### src/rtl/mc_sequencer.sv
// mc_sequencer: state register and write-enable gating for the multi-cycle MIPS controller.
// Holds memory states until mem_ready, traps on illegal opcodes and memory timeouts,
// and parks the core in HALT at an instruction boundary when halt_req is high.
// Optional build macro MC_PERF_CNT_EN adds the cycle_cnt / instr_cnt performance counters.
//
//  state | meaning
//  ------+-------------------------------------------------
//  0     | fetch (memory state, waits for mem_ready)
//  1     | decode, opcode legality check
//  2     | memory address compute
//  3     | load read (memory state)
//  4     | load write-back (retires)
//  5     | store write (memory state, retires)
//  6     | R-type execute
//  7     | R-type write-back (retires)
//  8     | branch (retires)
//  9     | jump (retires)
//  E     | HALT, core parked until halt_req drops
//  F     | TRAP, illegal opcode or bus timeout, exits only via reset
module mc_sequencer #(
  parameter int MAX_WAIT = 255,
  parameter int WAIT_W   = 8
`ifdef MC_PERF_CNT_EN
  , parameter int CNT_W  = 32
`endif
) (
  input  logic             clk,
  input  logic             rst_n,
  input  logic [5:0]       op_code,
  input  logic [3:0]       mcu_ns,
  input  logic             mcu_pcwr,
  input  logic             mcu_pcwrcond,
  input  logic             mcu_irwr,
  input  logic             mcu_regwr,
  input  logic             mcu_memrd,
  input  logic             mcu_memwr,
  input  logic             mem_ready,
  input  logic             halt_req,
  output logic [3:0]       state,
  output logic             pc_wr,
  output logic             pc_wr_cond,
  output logic             ir_wr,
  output logic             reg_wr,
  output logic             mem_rd,
  output logic             mem_wr,
  output logic             instr_done,
  output logic             halted,
  output logic             illegal,
  output logic             bus_err
`ifdef MC_PERF_CNT_EN
  , output logic [CNT_W-1:0] cycle_cnt
  , output logic [CNT_W-1:0] instr_cnt
`endif
);

  typedef enum logic [3:0] {
    ST_FETCH  = 4'h0,
    ST_DECODE = 4'h1,
    ST_MEMADR = 4'h2,
    ST_MEMRD  = 4'h3,
    ST_MEMWB  = 4'h4,
    ST_MEMWR  = 4'h5,
    ST_EXEC   = 4'h6,
    ST_ALUWB  = 4'h7,
    ST_BRANCH = 4'h8,
    ST_JUMP   = 4'h9,
    ST_HALT   = 4'hE,
    ST_TRAP   = 4'hF
  } state_t;

  localparam logic [WAIT_W-1:0] WAIT_LAST = WAIT_W'(MAX_WAIT - 1);

  state_t            state_q, state_d;
  logic [WAIT_W-1:0] wait_cnt_q, wait_cnt_d;
  logic              illegal_q, illegal_d;
  logic              bus_err_q, bus_err_d;
  logic              instr_done_q, instr_done_d;

  logic   mem_state;
  logic   op_legal;
  logic   timeout;
  logic   retire;
  state_t ns_follow;
  state_t nxt;

  // Next-state, wait counter, sticky traps and retire detection
  always_comb begin
    mem_state = (state_q == ST_FETCH) || (state_q == ST_MEMRD) || (state_q == ST_MEMWR);
    op_legal  = (op_code == 6'h00) || (op_code == 6'h23) || (op_code == 6'h2B) ||
                (op_code == 6'h04) || (op_code == 6'h02);
    timeout   = mem_state && !mem_ready && (wait_cnt_q == WAIT_LAST);
    // The control unit only ever names states 0-9; anything else is treated as a fault.
    ns_follow = (mcu_ns <= 4'd9) ? state_t'(mcu_ns) : ST_TRAP;

    nxt        = state_q;
    wait_cnt_d = '0;
    illegal_d  = illegal_q;
    bus_err_d  = bus_err_q;

    case (state_q)
      ST_TRAP: nxt = ST_TRAP;
      ST_HALT: nxt = halt_req ? ST_HALT : ST_FETCH;
      ST_DECODE: begin
        if (op_legal) begin
          nxt = ns_follow;
        end else begin
          nxt       = ST_TRAP;
          illegal_d = 1'b1;
        end
      end
      ST_FETCH, ST_MEMRD, ST_MEMWR: begin
        if (mem_ready) begin
          nxt = ns_follow;
        end else if (timeout) begin
          nxt       = ST_TRAP;
          bus_err_d = 1'b1;
        end else begin
          nxt        = state_q;
          wait_cnt_d = wait_cnt_q + WAIT_W'(1);
        end
      end
      default: nxt = ns_follow;
    endcase

    retire = ((state_q == ST_MEMWB) || (state_q == ST_MEMWR) || (state_q == ST_ALUWB) ||
              (state_q == ST_BRANCH) || (state_q == ST_JUMP)) && (nxt == ST_FETCH);
    instr_done_d = retire;

    // Halt only takes effect at an instruction boundary, i.e. when heading to fetch.
    // A fetch still waiting for memory also counts, which covers the first fetch after reset.
    state_d = ((nxt == ST_FETCH) && halt_req) ? ST_HALT : nxt;
  end

  // Gated outputs: combinational from the registered state, dropped at once while in reset
  always_comb begin
    state      = state_q;
    halted     = (state_q == ST_HALT);
    illegal    = illegal_q;
    bus_err    = bus_err_q;
    instr_done = instr_done_q;
    pc_wr      = 1'b0;
    pc_wr_cond = 1'b0;
    ir_wr      = 1'b0;
    reg_wr     = 1'b0;
    mem_rd     = 1'b0;
    mem_wr     = 1'b0;
    if (rst_n && (state_q != ST_HALT) && (state_q != ST_TRAP)) begin
      mem_rd = mcu_memrd;
      mem_wr = mcu_memwr;
      if (mem_state) begin
        pc_wr      = mcu_pcwr & mem_ready;
        pc_wr_cond = mcu_pcwrcond & mem_ready;
        ir_wr      = mcu_irwr & mem_ready;
        reg_wr     = mcu_regwr & mem_ready;
      end else begin
        pc_wr      = mcu_pcwr;
        pc_wr_cond = mcu_pcwrcond;
        ir_wr      = mcu_irwr;
        reg_wr     = mcu_regwr;
      end
    end
  end

`ifdef MC_PERF_CNT_EN
  logic [CNT_W-1:0] cycle_cnt_q, cycle_cnt_d;
  logic [CNT_W-1:0] instr_cnt_q, instr_cnt_d;

  // Performance counters: cycles freeze in TRAP, instructions count with the retire pulse
  always_comb begin
    cycle_cnt_d = (state_q == ST_TRAP) ? cycle_cnt_q : cycle_cnt_q + CNT_W'(1);
    instr_cnt_d = instr_done_d ? instr_cnt_q + CNT_W'(1) : instr_cnt_q;
  end

  // Counter registers
  always_ff @(posedge clk or negedge rst_n) begin
    if (!rst_n) begin
      cycle_cnt_q <= '0;
      instr_cnt_q <= '0;
    end else begin
      cycle_cnt_q <= cycle_cnt_d;
      instr_cnt_q <= instr_cnt_d;
    end
  end

  assign cycle_cnt = cycle_cnt_q;
  assign instr_cnt = instr_cnt_q;
`endif

  // Sequencer state registers
  always_ff @(posedge clk or negedge rst_n) begin
    if (!rst_n) begin
      state_q      <= ST_FETCH;
      wait_cnt_q   <= '0;
      illegal_q    <= 1'b0;
      bus_err_q    <= 1'b0;
      instr_done_q <= 1'b0;
    end else begin
      state_q      <= state_d;
      wait_cnt_q   <= wait_cnt_d;
      illegal_q    <= illegal_d;
      bus_err_q    <= bus_err_d;
      instr_done_q <= instr_done_d;
    end
  end

endmodule
### config.mk
export PLATFORM = ihp-sg13g2
export DESIGN_NAME = mc_sequencer
export DESIGN_NICKNAME = d
export VERILOG_FILES = /design/src/rtl/mc_sequencer.sv
export SDC_FILE = /design/constraint.sdc
export NUM_CORES = 1
export LEC_CHECK = 0
export ABC_AREA = 1
export BUFFER_PORTS_ARGS = -buffer_cell sg13g2_buf_2
export CORE_AREA = 25 25 88 91
export CTS_CLUSTER_SIZE = 4
export DETAILED_ROUTE_END_ITERATION = 8
export DIE_AREA = 0 0 113 116
export PLACE_DENSITY = 0.69
export SYNTH_ARGS = -nofsm -noshare
export SYNTH_HDL_FRONTEND = slang
export SYNTH_SLANG_ARGS = --single-unit
export TNS_END_PERCENT = 5
### constraint.sdc
create_clock -name clk -period 1.1 [get_ports clk]
set_input_delay 0.11 -clock clk [delete_from_list [all_inputs] [get_ports clk]]
set_output_delay 0.11 -clock clk [all_outputs]
set_load 0.1 [all_outputs]
======== Word-level counts from Yosys, hierarchy flattened ========
Index checks and enable logic that the tools add are counted.
word-level totals
  register bits after elaboration ......... 15
  input bits .............................. 20
  output and inout bits ................... 14
cells by class
  add/subtract/negate cells ............... 1
  order comparisons ....................... 1
  equal/unequal tests ..................... 16
  multiplexer cells ....................... 20
  bitwise operators ....................... 6
  reductions and logical operators ........ 23
operators with widths
  kind                                                                   number
  4-bit 2-to-1 mux                                                       6
  8-bit 2-to-1 mux                                                       3
  4-bit equality test, second input constant                             4
  4-bit one-hot mux with 4 select lines                                  1
  4-bit by 3-bit equality test with 1-bit output, second input constant  3
  6-bit equality test, second input constant                             2
  1-bit logical OR                                                       10
  1-bit 2-to-1 mux                                                       10
  8-bit by 1-bit adder with 8-bit output, second input constant          1
  8-bit equality test, second input constant                             1
  4-bit zero test                                                        2
  4-bit inequality test, second input constant                           2
  6-bit by 2-bit equality test with 1-bit output, second input constant  1
  6-bit by 3-bit equality test with 1-bit output, second input constant  1
  1-bit logical AND                                                      6
  6-bit zero test                                                        1
  1-bit bitwise AND                                                      4
  4-bit by 1-bit equality test with 1-bit output, second input constant  1
  4-bit by 2-bit equality test with 1-bit output, second input constant  1
  4-bit less-or-equal comparator, second input constant                  1
  3-bit AND reduction                                                    1
  3-bit OR reduction                                                     1
  1-bit inverter                                                         2
  2-bit AND reduction                                                    1
  1-bit zero test                                                        1

======== Depth between registers and ports, before layout ========
Gate-level depths: netlist of the first run.
  depth after elaboration ................. 11
  mapped depth ............................ 11

======== Worst setup path after synthesis of the first run ========
Ideal clock, no wire load.
  kind .................................... register to register
  start ................................... reg state_q[1], in the netlist state[1]
  end ..................................... reg state_q[1], in the netlist state[1]
  library setup time ...................... 121 ps
  arrival ................................. 1804 ps
  required time ........................... 979 ps
  path slack .............................. -825 ps
  stages on the path, launching flop included .. 8
  clock period less this slack ............ 1925 ps
  cell sequence ........................... dfrbpq_1 -> nand3_1 -> nor2_1 -> nand2_1 -> nand2_2 -> nor2_2 -> nand3_1 -> nand2_1
between the ends
  elaborated cells on any way between the ends .. 17
  classes of those cells .................. 5 x eq/ne; 4 x mux; 8 x reduce/logical
RTL lines
  what                                     line  text
  start: declaration                       73    state_t state_q, state_d;
  start signal: assignment                 198   state_q <= state_d;
  4-bit equality test *                    -
  via halted                               47    output logic halted,
  4-bit one-hot mux with 4 select lines *  100   case (state_q)
  4-bit zero test                          131   state_d = ((nxt == ST_FETCH) && halt_req) ? ST_HALT : nxt;
  1-bit logical AND                        131
  4-bit 2-to-1 mux *                       131
  via state_d[1]                           73
Mark *: on every way through the listed nets, which the timed path passes. The rest lies on a longest branch.
A chain may end at the register's enable or synchronous reset.

======== Worst setup path after layout of the first run ========
  start ................................... reg state_q[1], in the netlist state[1]
  end ..................................... out reg_wr
between the ends
  word-level cells in the longest chain between the ends .. 5
  elaborated cells on any way between the ends .. 11
  classes of those cells .................. 4 x eq/ne; 2 x mux; 5 x reduce/logical
RTL lines
  what                                                                                      line  text
  4-bit by 2-bit equality test with 1-bit output / 4-bit zero test (equally long branches)  88    mem_state = (state_q == ST_FETCH) || (state_q == ST_MEMRD) || (state_q == ST_MEMWR);
  1-bit logical OR (2 in a row)                                                             88
  1-bit 2-to-1 mux                                                                          150   if (mem_state) begin
  1-bit 2-to-1 mux *                                                                        147   if (rst_n && (state_q != ST_HALT) && (state_q != ST_TRAP)) begin
  end: declaration                                                                          43    output logic reg_wr,
Every way passes the cells marked *; elsewhere a longest branch is shown, timed or not.

==> reports/metrics.yaml, run 1 <==
status:
  status: "finished, violations left"
  violations: "setup timing"
cells_and_area:
  n_antenna_cell: 0
  nets: 210
  syn_to_final_growth_pct: 56.1
  drive_gt1_share_pct: 40.3
  multi_input_area_sq_um: 844
  area.sequential_sq_um: 742
  fill_cells: 227
timing:
  timing.final.ws_setup_ns: -0.136
  slew_viol_final: 0
  hold_viol: 0
  finClkSkew_ns: 0.00696
  setup_violations: 8
  slew-limit-headroom_pct: 91.0
  post-route-min-period_ns: 1.24
  max_slew.worst_pin.slew_ns: 0.225
  drv_fanout: 0
  whs_ns: 0.142
  fin_crit_sh_pct: 112
  fin_setup_tns_ns: -0.934
  rsz0062_at_grt: "true"
  timing.fmax_mhz: 809
detailed_routing:
  routed_via_density: 5.07
  vias: 968
  drt_iter0_drc: 95
  dr.pass1.iters: 4
  ant_nets: 0
  drt_wl_total_um: 3970
  routedWlPerCell_um: 20.8
  route.detailed.drc: 0
setup_path:
  cp-start-kind: "flip-flop"
  cp-end-kind: "primary output"
  worstPathMaxFanout: 5
  cp.arrival_ns: 1.13
  required_ns: 0.99
  critPathKind: "flip-flop to primary output"
pwr:
  combPwrFrac_pct: 4.8
  p_seq_share_pct: 71.6
  power.leakage_nw: 113
  power.internal_uw: 853
  peakVddDrop_uv: 3570
  switching_share_pct: 14.4
  pwr-share-clk_pct: 23.6
  power_switching_uw: 144
  power_density_nw_per_um2: 403
floorplanning:
  coreArea_sq_um: 4010
  dieArea_sq_um: 13100
  dieWidth_um: 113
  start_util_pct: 39.5
  tap_cells: 0
  die_height_um: 116
  row_count: 17
  io_pins: 34
synthesis:
  syn_area_per_cell_sq_um: 13.2
  syn_area_sq_um: 1580
  synth.top_cell.area_share_pct: 46.4
  yosysSeqAreaShare_pct: 46.4
  syn-instance-count: 120
  synth_flop_cell: "dfrbpq_1"
  netlist_top_cells_area: "dfrbpq_1, nand2_1, nor2_1, nor3_1, nor2b_1"
  synth_top_cell_by_area: "dfrbpq_1"
  synth.distinct_cells: 16
  syn_nets: 140
  synth_warnings: 1
  yosysMostFrequentCell: "nand2_1"
  ys_seq_elements: 15
  yosys-top-cells-count: "nand2_1, nor2_1, dfrbpq_1, inv_1, nor3_1"
cts:
  clockBufferDepth: 2
  path_clk_slew_ns: 0.05
  clk_root_buffer_cell: "buf_2"
  clock-sinks: 15
  cts_buffers: 5
  clock_latency_ns: 0.18
  cts_tree: "built"
  h-tree-depth: 2
place:
  port_buffers: 33
  dp_hpwl_um: 3060
  gp_congestion: 0.562
grt:
  antenna_found_initial: 0
  grt_use_total_pct: 4.50
  grt_max_degree: 9
  overflow: 0
  grt_first_pass_wirelength_um: 6250
  grt_pass1_vias: 992
hold_path:
  holdCritPathClass: "input pin to flip-flop"
job:
  maxCapViolations: 0
[final cells by class]
type                            instances  share of cell area, %
Clock buffer                            7                   2.42
Clock inverter                          1                  0.220
Multi-Input combinational cell         88                   34.1
Timing Repair Buffer                   63                   29.3
Inverter                               17                   3.96
Sequential cell                        15                   30.0
[final timing paths]
path | slack [ns] | start | end | depth (start not counted)
worst max register to register | -0.11 | state[1] | state[1] | 13
min in group asynchronous | 0.33 | rst_n | wait_cnt_q[4] | 2
worst min-delay path | 0.14 | halt_req | state[3] | 3
worst min register to register | 0.29 | illegal | illegal | 1
max in group asynchronous | 0.47 | rst_n | wait_cnt_q[7] | 3
worst max-delay path | -0.14 | state[1] | reg_wr | 9
[cells in the final DEF, fill, tap and decap left out]
| cell | n |
|---|---|
| a21oi_1 | 3 |
| a22oi_1 | 1 |
| buf_1 | 28 |
| buf_16 | 4 |
| buf_2 | 33 |
| buf_4 | 2 |
| buf_8 | 3 |
| dfrbpq_1 | 11 |
| dfrbpq_2 | 4 |
| inv_1 | 15 |
| inv_2 | 3 |
| nand2_1 | 17 |
| nand2_2 | 9 |
| nand2b_1 | 4 |
| nand3_1 | 4 |
| nand4_1 | 2 |
| nor2_1 | 15 |
| nor2_2 | 7 |
| nor2b_1 | 7 |
| nor2b_2 | 5 |
| nor3_1 | 5 |
| nor3_2 | 7 |
| o21ai_1 | 2 |
[cell families (layout without fill, tap and decap cells)]
kind of cell	Yosys count	in the layout	synth area share (%)
AND/OR/NAND/NOR	82	82	44.0
AO/OA/AOI/OAI	6	6	3.55
buffers and inverters	17	88	6.07
flip-flops	15	15	46.4
[stage by stage]
step                      setup WS, ns  utilization, %  total power [mW]  std cells  area [sq um]
after floorplan                 -0.269               -             0.737        120          1630
after global placement          0.0389            54.1             0.770        164          2170
after detailed placement       -0.0101            54.1             0.772        164          2170
after CTS                      -0.0692            60.4              1.00        191          2420
after global routing            -0.230            61.7              1.03        191          2470
final                           -0.136            61.7             0.997        191          2470
[power groups by stage]
stage          Clock (mW)  Combinational (mW)  Sequential, mW
2_1_floorplan           0              0.0125           0.725
3_3_place_gp            0              0.0457           0.724
3_5_place_dp            0              0.0474           0.724
4_1_cts             0.241              0.0482           0.714
5_1_grt             0.269              0.0524           0.712
6_report            0.235              0.0481           0.714
[worst max-delay path, stage by stage, from the launching register on]
cell and delay (ns):
dfrbpq_2 0.21, inv_2 0.04, nor2_2 0.06, buf_1 0.09, nor2_2 0.04, nand2_2 0.04
nand2_2 0.09, buf_8 0.11, nor3_2 0.13, buf_16 0.13
[routing by layer]
metal / wire, um / global-route usage (%) / part of all wire, %
Metal4: 123 / 0 / 3.1
Metal5: 0 / 0 / 0
Metal2: 2280 / 12.1 / 57
Metal3: 1570 / 6.49 / 40
[flip-flops by register name, summed over array words and instances (netlist names)]
name        cells
bus_err         1
illegal         1
instr_done      1
state           4
wait_cnt_q      8
[timing repair]
item	CTS	global route
cloned	0	0
resized for setup	11	9
setup endpoints to repair	9	14
hold buffers	0	0
setup buffers	19	2
pin swaps	6	3
Power figures use the tool's default switching activity.
==> run 2, diff against run 1 <==
SETUP_SLACK_MARGIN = 0.4   (was unset)
==> run 2 against run 1 <==
The flow still finishes with violations (setup timing). Clock skew down 0.00071 ns. Critical endpoint is now instr_done. Core utilization up 3.8 points. Non-clock buffer count up 4. Via count down 0.41%. First-iteration DRC count down 37%. Cell count up 2.1%. Final area up 6.2%.
==> reports/metrics.yaml, run 2 (synthesized netlist as in run 1, its figures left out) <==
status:
  status: "finished, violations left"
  violations: "setup timing"
cells_and_area:
  fill_cells: 203  # -11%
  n_antenna_cell: 0  # unchanged
  mostFrequentLayoutCells: "buf_2, buf_1, nand2_1, inv_1, nor2_1"
  mostFrequentLayoutCell: "buf_2"
  area.sequential_sq_um: 744  # +0.24%
  top_register: "wait_cnt_q"
  drive_gt1_share_pct: 45.6  # +5.3 points
  syn_to_final_growth_pct: 65.9
  nets: 214  # +1.9%
  multi_input_area_sq_um: 862  # +2.2%
  stdcell_count: 195  # +2.1%
  largest_reg_flops: 8  # unchanged
grt:
  grt_pass1_vias: 999  # +0.71%
  grt_use_total_pct: 4.61  # +0.11 points
  overflow: 0  # unchanged
  grt_max_degree: 9  # unchanged
  grt_first_pass_wirelength_um: 6380  # +2.1%
  antenna_found_initial: 0  # unchanged
setup_path:
  cp-start-kind: "flip-flop"
  startpoint: "state[1]"
  critPathMaxStageDelay_ns: 0.21  # about the same
  required_ns: 1.17  # +0.18 ns
  cp_num_cells: 15  # +6
  crit_buf_inv: 12  # +8
  cpLargestDelayFamily: "buffers and inverters"
  r2r_end: "instr_done"
  worstPathMaxFanout: 3  # -2
  reg2reg_slack_ns: -0.16  # -0.05 ns
  ff2ff_path_depth: 15  # +2
  cp-end-kind: "flip-flop"
  r2r-start: "state[1]"
  path_common_cell: "buf_2"
  critPathKind: "flip-flop to flip-flop"
  critPathCapture: "instr_done"
  slowest_stage: "dfrbpq_2"
  cp.arrival_ns: 1.33  # +0.20 ns
  worstPathCellList: "inv_2 -> nor2_2 -> buf_1 -> buf_2 -> buf_1 -> buf_2 -> buf_2 -> buf_2 -> buf_2 -> buf_2 -> buf_2 -> buf_2 -> inv_1 -> a22oi_1 -> nor2_1"
timing:
  rsz0062_at_grt: "true"
  fin_crit_sh_pct: 115  # +2.6 points
  max_slew.worst_pin.slew_ns: 0.229  # +0.00345 ns
  slew_viol_final: 0  # unchanged
  drv_fanout: 0  # unchanged
  post-route-min-period_ns: 1.26  # +0.0281 ns
  timing.fmax_mhz: 791  # -2.2%
  setup_violations: 11  # +3
  hold_viol: 0  # unchanged
  slew-limit-headroom_pct: 90.9  # -0.14 points
  finClkSkew_ns: 0.00626  # -0.000705 ns
  timing.final.ws_setup_ns: -0.164  # -0.0281 ns
place:
  dp_hpwl_um: 3060  # unchanged
  dp_cells: 164  # unchanged
  gp_congestion: 0.562  # unchanged
  port_buffers: 33  # unchanged
detailed_routing:
  dr.pass1.iters: 3  # -1
  routedWlPerCell_um: 21.5  # +3.3%
  ant_nets: 0  # unchanged
  route.detailed.drc: 0  # unchanged
  drt_iter0_drc: 60  # -37%
  vias: 964  # -0.41%
  drt_wl_total_um: 4190  # +5.4%
  routed_via_density: 4.94  # -2.5%
pwr:
  power.leakage_nw: 111  # -1.7%
  fin_total_pwr_uw: 998  # +0.12%
  power_density_nw_per_um2: 380  # -5.8%
  peakVddDrop_uv: 5860  # +64%
floorplanning:
  tap_cells: 0  # unchanged
  coreArea_sq_um: 4010  # unchanged
  row_count: 17  # unchanged
  die_height_um: 116  # unchanged
  dieWidth_um: 113  # unchanged
  io_pins: 34  # unchanged
  dieArea_sq_um: 13100  # unchanged
  start_util_pct: 39.5  # unchanged
job:
  maxCapViolations: 0  # unchanged
hold_path:
  holdCritPathClass: "input pin to flip-flop"
cts:
  cts_buffers: 5  # unchanged
  clockBufferDepth: 2  # unchanged
  hold_buffers: 0  # unchanged
  clock-sinks: 15  # unchanged
  path_clk_slew_ns: 0.04  # about the same
  clock_latency_ns: 0.18  # about the same
  h-tree-depth: 2  # unchanged
  clk_root_buffer_cell: "buf_2"
  cts_tree: "built"
run 2: cell count changes in the layout (fill, tap and decap cells not counted):
| cell | before | now |
|---|---|---|
| nor2_1 | 15 | 14 |
| nand2_2 | 9 | 11 |
| nor3_1 | 5 | 4 |
| nor2_2 | 7 | 8 |
| buf_1 | 28 | 25 |
| buf_4 | 2 | 3 |
| buf_8 | 3 | 9 |
| dfrbpq_2 | 4 | 5 |
| nand2_1 | 17 | 15 |
| dfrbpq_1 | 11 | 10 |
| nor3_2 | 7 | 8 |
run 2: worst min-delay path by stage:
stage,slack [ns],depth (start not counted),to,startpoint
global placement,0.27,1,illegal,illegal
floorplan,0.21,0,bus_err,rst_n
global route,0.12,3,state[2],halt_req
finish,0.14,3,state[3],halt_req
CTS,0.13,3,state[1],halt_req
detailed placement,0.28,1,illegal,illegal
run 2: repair_timing:
| action | CTS | global route |
|---|---|---|
| setup endpoints to repair | 27 | 29 |
| setup buffers | 19 | 4 |
| gates cloned | 0 | 0 |
| gates resized for setup | 27 | 18 |
| pin swaps | 7 | 9 |
run 2: area by class of cell:
class                      instances  share of cell area [%]
clock buffer                       7                    2.28
timing repair buffer              67                    32.7
inverter                          17                    3.73
multi-input combinational         88                    32.8
clock inverter                     1                   0.207
sequential                        15                    28.3
run 2: report_power, final:
group          switching (mW)  total (mW)  internal [mW]
Combinational          0.0225      0.0490         0.0265
Sequential                  0       0.714          0.714
Clock                   0.122       0.235          0.113
Total                   0.145       0.998          0.853
run 2: through the flow:
step                TNS (ns)  worst slack, ns  area (sq um)  util [%]  hold slack, ns
floorplan              -2.08           -0.269          1630         -           0.207
global placement           0           0.0389          2170      54.1           0.272
detailed placement   -0.0266          -0.0101          2170      54.1           0.275
CTS                   -0.231          -0.0674          2530      63.0           0.135
global route           -2.14           -0.251          2630      65.5           0.124
finish                 -1.27           -0.164          2630      65.5           0.143
run 2: per-layer routing:
metal / vias up / global-route usage [%] / wire length (um)
Metal5: - / 0 / 0
Metal4: 0 / 0 / 28
Metal3: 8 / 6.52 / 1700
Metal2: 422 / 12.5 / 2460
Metal1: 534 / - / -
run 2: worst reg2reg max path: cells and delay by family, from the launching register on:
| family | cells | stage delay, ns |
|---|---|---|
| compound gates | 1 | 0.08 |
| flops | 1 | 0.21 |
| simple gates | 2 | 0.11 |
| buf+inv | 12 | 0.78 |
==> run 3, diff against run 2 <==
ABC_AREA = unset   (was 1)
CORE_AREA = unset   (was 25 25 88 91)
CORE_MARGIN = 25   (was unset)
CORE_UTILIZATION = 47   (was unset)
DIE_AREA = unset   (was 0 0 113 116)
PLACE_DENSITY = 0.77   (was 0.69)
==> run 3 against run 2 <==
The flow still finishes with violations (setup timing). Clock-buffer cell count unchanged. Worst hold slack improved by 0.011 ns. Setup slack improved by 0.075 ns. Sequential share of layout area decreased by 0.53 points. Wire length increased by 11%. Register-to-register slack improved by 0.18 ns. Global-route usage increased by 0.42 points. Critical path depth decreased by 9. Maximum frequency increased by 6.3%. Total power increased to 3.0 times the previous value. Critical endpoint is now pc_wr_cond. Highest routed layer is now Metal5.
==> reports/metrics.yaml, run 3 <==
synthesis:
  synthMuxAreaShare_pct: 0  # unchanged
  synth_top_cell_by_area: "dfrbpq_1"
  syn-instance-count: 124  # +3.3%
  synth_flop_cell: "dfrbpq_1"
  synth_compound_area_share_pct: 13.2  # +9.7 points
  yosys-top-cells-count: "dfrbpq_1, nor2_1, and2_1, nand2_1"
  synth_comb_area_leader: "simple AND/OR/NAND/NOR gates"
  yosysMostFrequentCell: "dfrbpq_1"
  syn_area_per_cell_sq_um: 14.8  # +12%
  synth_xor_area_share_pct: 5.53  # +5.5 points
  synth.distinct_cells: 30  # +14
  ys_seq_elements: 15  # unchanged
  yosysSeqAreaShare_pct: 40.0  # -6.4 points
  synth-simple-area-share_pct: 36.4  # -7.6 points
  syn_nets: 144  # +2.9%
  syn_area_sq_um: 1840  # +16%
  netlist_top_cells_area: "dfrbpq_1, nor2_1, and2_1, nand2_1, xor2_1"
  synth_warnings: 1  # unchanged
  synth.top_cell.area_share_pct: 40.0  # -6.4 points
detailed_routing:
  drt_wl_total_um: 4650  # +11%
  drt_iter0_drc: 94  # +57%
  ant_nets: 0  # unchanged
  vias: 1107  # +15%
  route.detailed.drc: 0  # unchanged
  routed_via_density: 6.12  # +24%
  dr.pass1.iters: 4  # +1
  routedWlPerCell_um: 25.7  # +20%
cts:
  clock-sinks: 15  # unchanged
  cts_tree: "built"
  path_clk_slew_ns: 0.05  # about the same
  cts_buffers: 5  # unchanged
  h-tree-depth: 2  # unchanged
  clk_root_buffer_cell: "buf_2"
  clock_latency_ns: 0.18  # about the same
  clockBufferDepth: 2  # unchanged
cells_and_area:
  area.sequential_sq_um: 742  # -0.24%
  mostFrequentLayoutCells: "buf_2, buf_1, nor2_1, dfrbpq_1, nand2_1"
  largest_reg_flops: 8  # unchanged
  fin_util_pct: 71.3  # +5.8 points
  drive_gt1_share_pct: 40.9  # -4.8 points
  n_antenna_cell: 0  # unchanged
  mostFrequentLayoutCell: "buf_2"
  multi_input_area_sq_um: 1040  # +21%
  fill_cells: 168  # -17%
  nets: 200  # -6.5%
  top_register: "wait_cnt_q"
  syn_to_final_growth_pct: 45.5
pwr:
  p_seq_share_pct: 32.4  # -39 points
  switching_share_pct: 41.6  # +27 points
  pwr-share-clk_pct: 7.8  # -16 points
  power.internal_mw: 1.76  # +110%
  combPwrFrac_pct: 59.9  # +55 points
  power_density_nw_per_um2: 1130  # +200%
  fin_total_pwr_mw: 3.02  # +200%
  power_switching_mw: 1.25  # +770%
  power.leakage_nw: 93.9  # -16%
  peakVddDrop_uv: 15400  # +160%
timing:
  post-route-min-period_ns: 1.19  # -0.0746 ns
  max_slew.worst_pin.slew_ns: 0.283  # +0.0546 ns
  slew-limit-headroom_pct: 88.7  # -2.2 points
  setup_violations: 4  # -7
  hold_viol: 0  # unchanged
  timing.final.ws_setup_ns: -0.0898  # +0.0746 ns
  rsz0062_at_grt: "true"
  slew_viol_final: 0  # unchanged
  fin_setup_tns_ns: -0.343  # +0.926 ns
  finClkSkew_ns: 0.0120  # +0.00571 ns
  whs_ns: 0.155  # +0.0114 ns
  drv_fanout: 0  # unchanged
  fin_crit_sh_pct: 108  # -6.8 points
  timing.fmax_mhz: 840  # +6.3%
grt:
  grt_pass1_vias: 1043  # +4.4%
  grt_use_total_pct: 5.03  # +0.42 points
  metal3_usage_pct: 7.71  # +1.2 points
  grt_busiest_layer: "Metal2"
  grtUsagemetal4_pct: 0  # unchanged
  grt_max_degree: 9  # unchanged
  antenna_found_initial: 0  # unchanged
  overflow: 0  # unchanged
  grt_first_pass_wirelength_um: 6820  # +6.9%
  grt_util_metal2_pct: 13.1  # +0.54 points
job:
  maxCapViolations: 0  # unchanged
place:
  dp_hpwl_um: 3540  # +16%
  port_buffers: 33  # unchanged
  place_ws_ns: 0.0662  # +0.0763 ns
  gp_congestion: 0.561  # -0.20%
status:
  status: "finished, violations left"
  violations: "setup timing"
floorplanning:
  io_pins: 34  # unchanged
  row_count: 16  # -1
  tap_cells: 0  # unchanged
  coreArea_sq_um: 3740  # -6.6%
  die_height_um: 113  # -3.0%
  start_util_pct: 49.0  # +9.5 points
  dieArea_sq_um: 12700  # -3.4%
  dieWidth_um: 113  # -0.44%
setup_path:
  cp.arrival_ns: 1.08  # -0.25 ns
  cp-start-kind: "flip-flop"
  required_ns: 0.99  # -0.18 ns
  critPathKind: "flip-flop to primary output"
  worstPathMaxFanout: 5  # +2
  cp-end-kind: "primary output"
hold_path:
  holdCritPathClass: "input pin to flip-flop"
[run 3: routing by layer]
metal	wire length, um	vias up
Metal3	2000	43
Metal1	-	547
Metal5	13	-
Metal4	174	3
Metal2	2460	514
[run 3: cell families after synthesis]
| logic type | Yosys count |
|---|---|
| simple gates | 71 |
| compound gates | 23 |
| flops | 15 |
| buf+inv | 8 |
| xor+xnor | 7 |
[run 3: stage by stage]
| stage | area, sq um | cells |
|---|---|---|
| CTS | 2630 | 180 |
| detailed placement | 2380 | 162 |
| floorplan | 1850 | 124 |
| global placement | 2380 | 162 |
| finish | 2670 | 181 |
| global route | 2670 | 181 |
[run 3: layout make-up]
| cell class | instances | area share (%) |
|---|---|---|
| multi-input cells | 101 | 39.1 |
| clock inverters | 1 | 0.204 |
| repair buffers | 52 | 29.7 |
| clock buffers | 7 | 2.24 |
| flip-flops and latches | 15 | 27.8 |
| inverters | 5 | 1.02 |
[run 3: worst max-delay path: stages, from the launching register on]
cell	delay [ns]
dfrbpq_2	0.21
or2_1	0.14
or4_2	0.25
nand2_2	0.06
nor2b_2	0.05
and2_2	0.11
buf_16	0.09
[run 3: worst paths after layout]
kind | startpoint | end | slack, ns | depth (start not counted)
worst max-delay path | state[3] | pc_wr_cond | -0.09 | 6
worst min-delay path | mcu_ns[0] | state[0] | 0.15 | 3
worst max register to register | state[3] | wait_cnt_q[5] | 0.02 | 6
worst min register to register | wait_cnt_q[0] | wait_cnt_q[0] | 0.32 | 1
max in group asynchronous | rst_n | wait_cnt_q[7] | 0.48 | 3
min in group asynchronous | rst_n | state[0] | 0.34 | 2
[run 3: power by group through the flow]
stage          registers [mW]  clock network [mW]  logic [mW]
2_1_floorplan            1.28                   0       0.801
3_3_place_gp            0.973                   0        1.48
3_5_place_dp            0.979                   0        1.52
4_1_cts                 0.963               0.235        1.76
5_1_grt                 0.987               0.264        1.90
6_report                0.977               0.234        1.81
[run 3: repair_timing]
| item | CTS | global route |
|---|---|---|
| endpoints found under the hold margin | 0 | 0 |
| endpoints found under the setup margin | 29 | 29 |
| resized for setup | 20 | 7 |
| setup buffers | 10 | 1 |
| pin swaps | 17 | 7 |
| hold buffers | 0 | 0 |
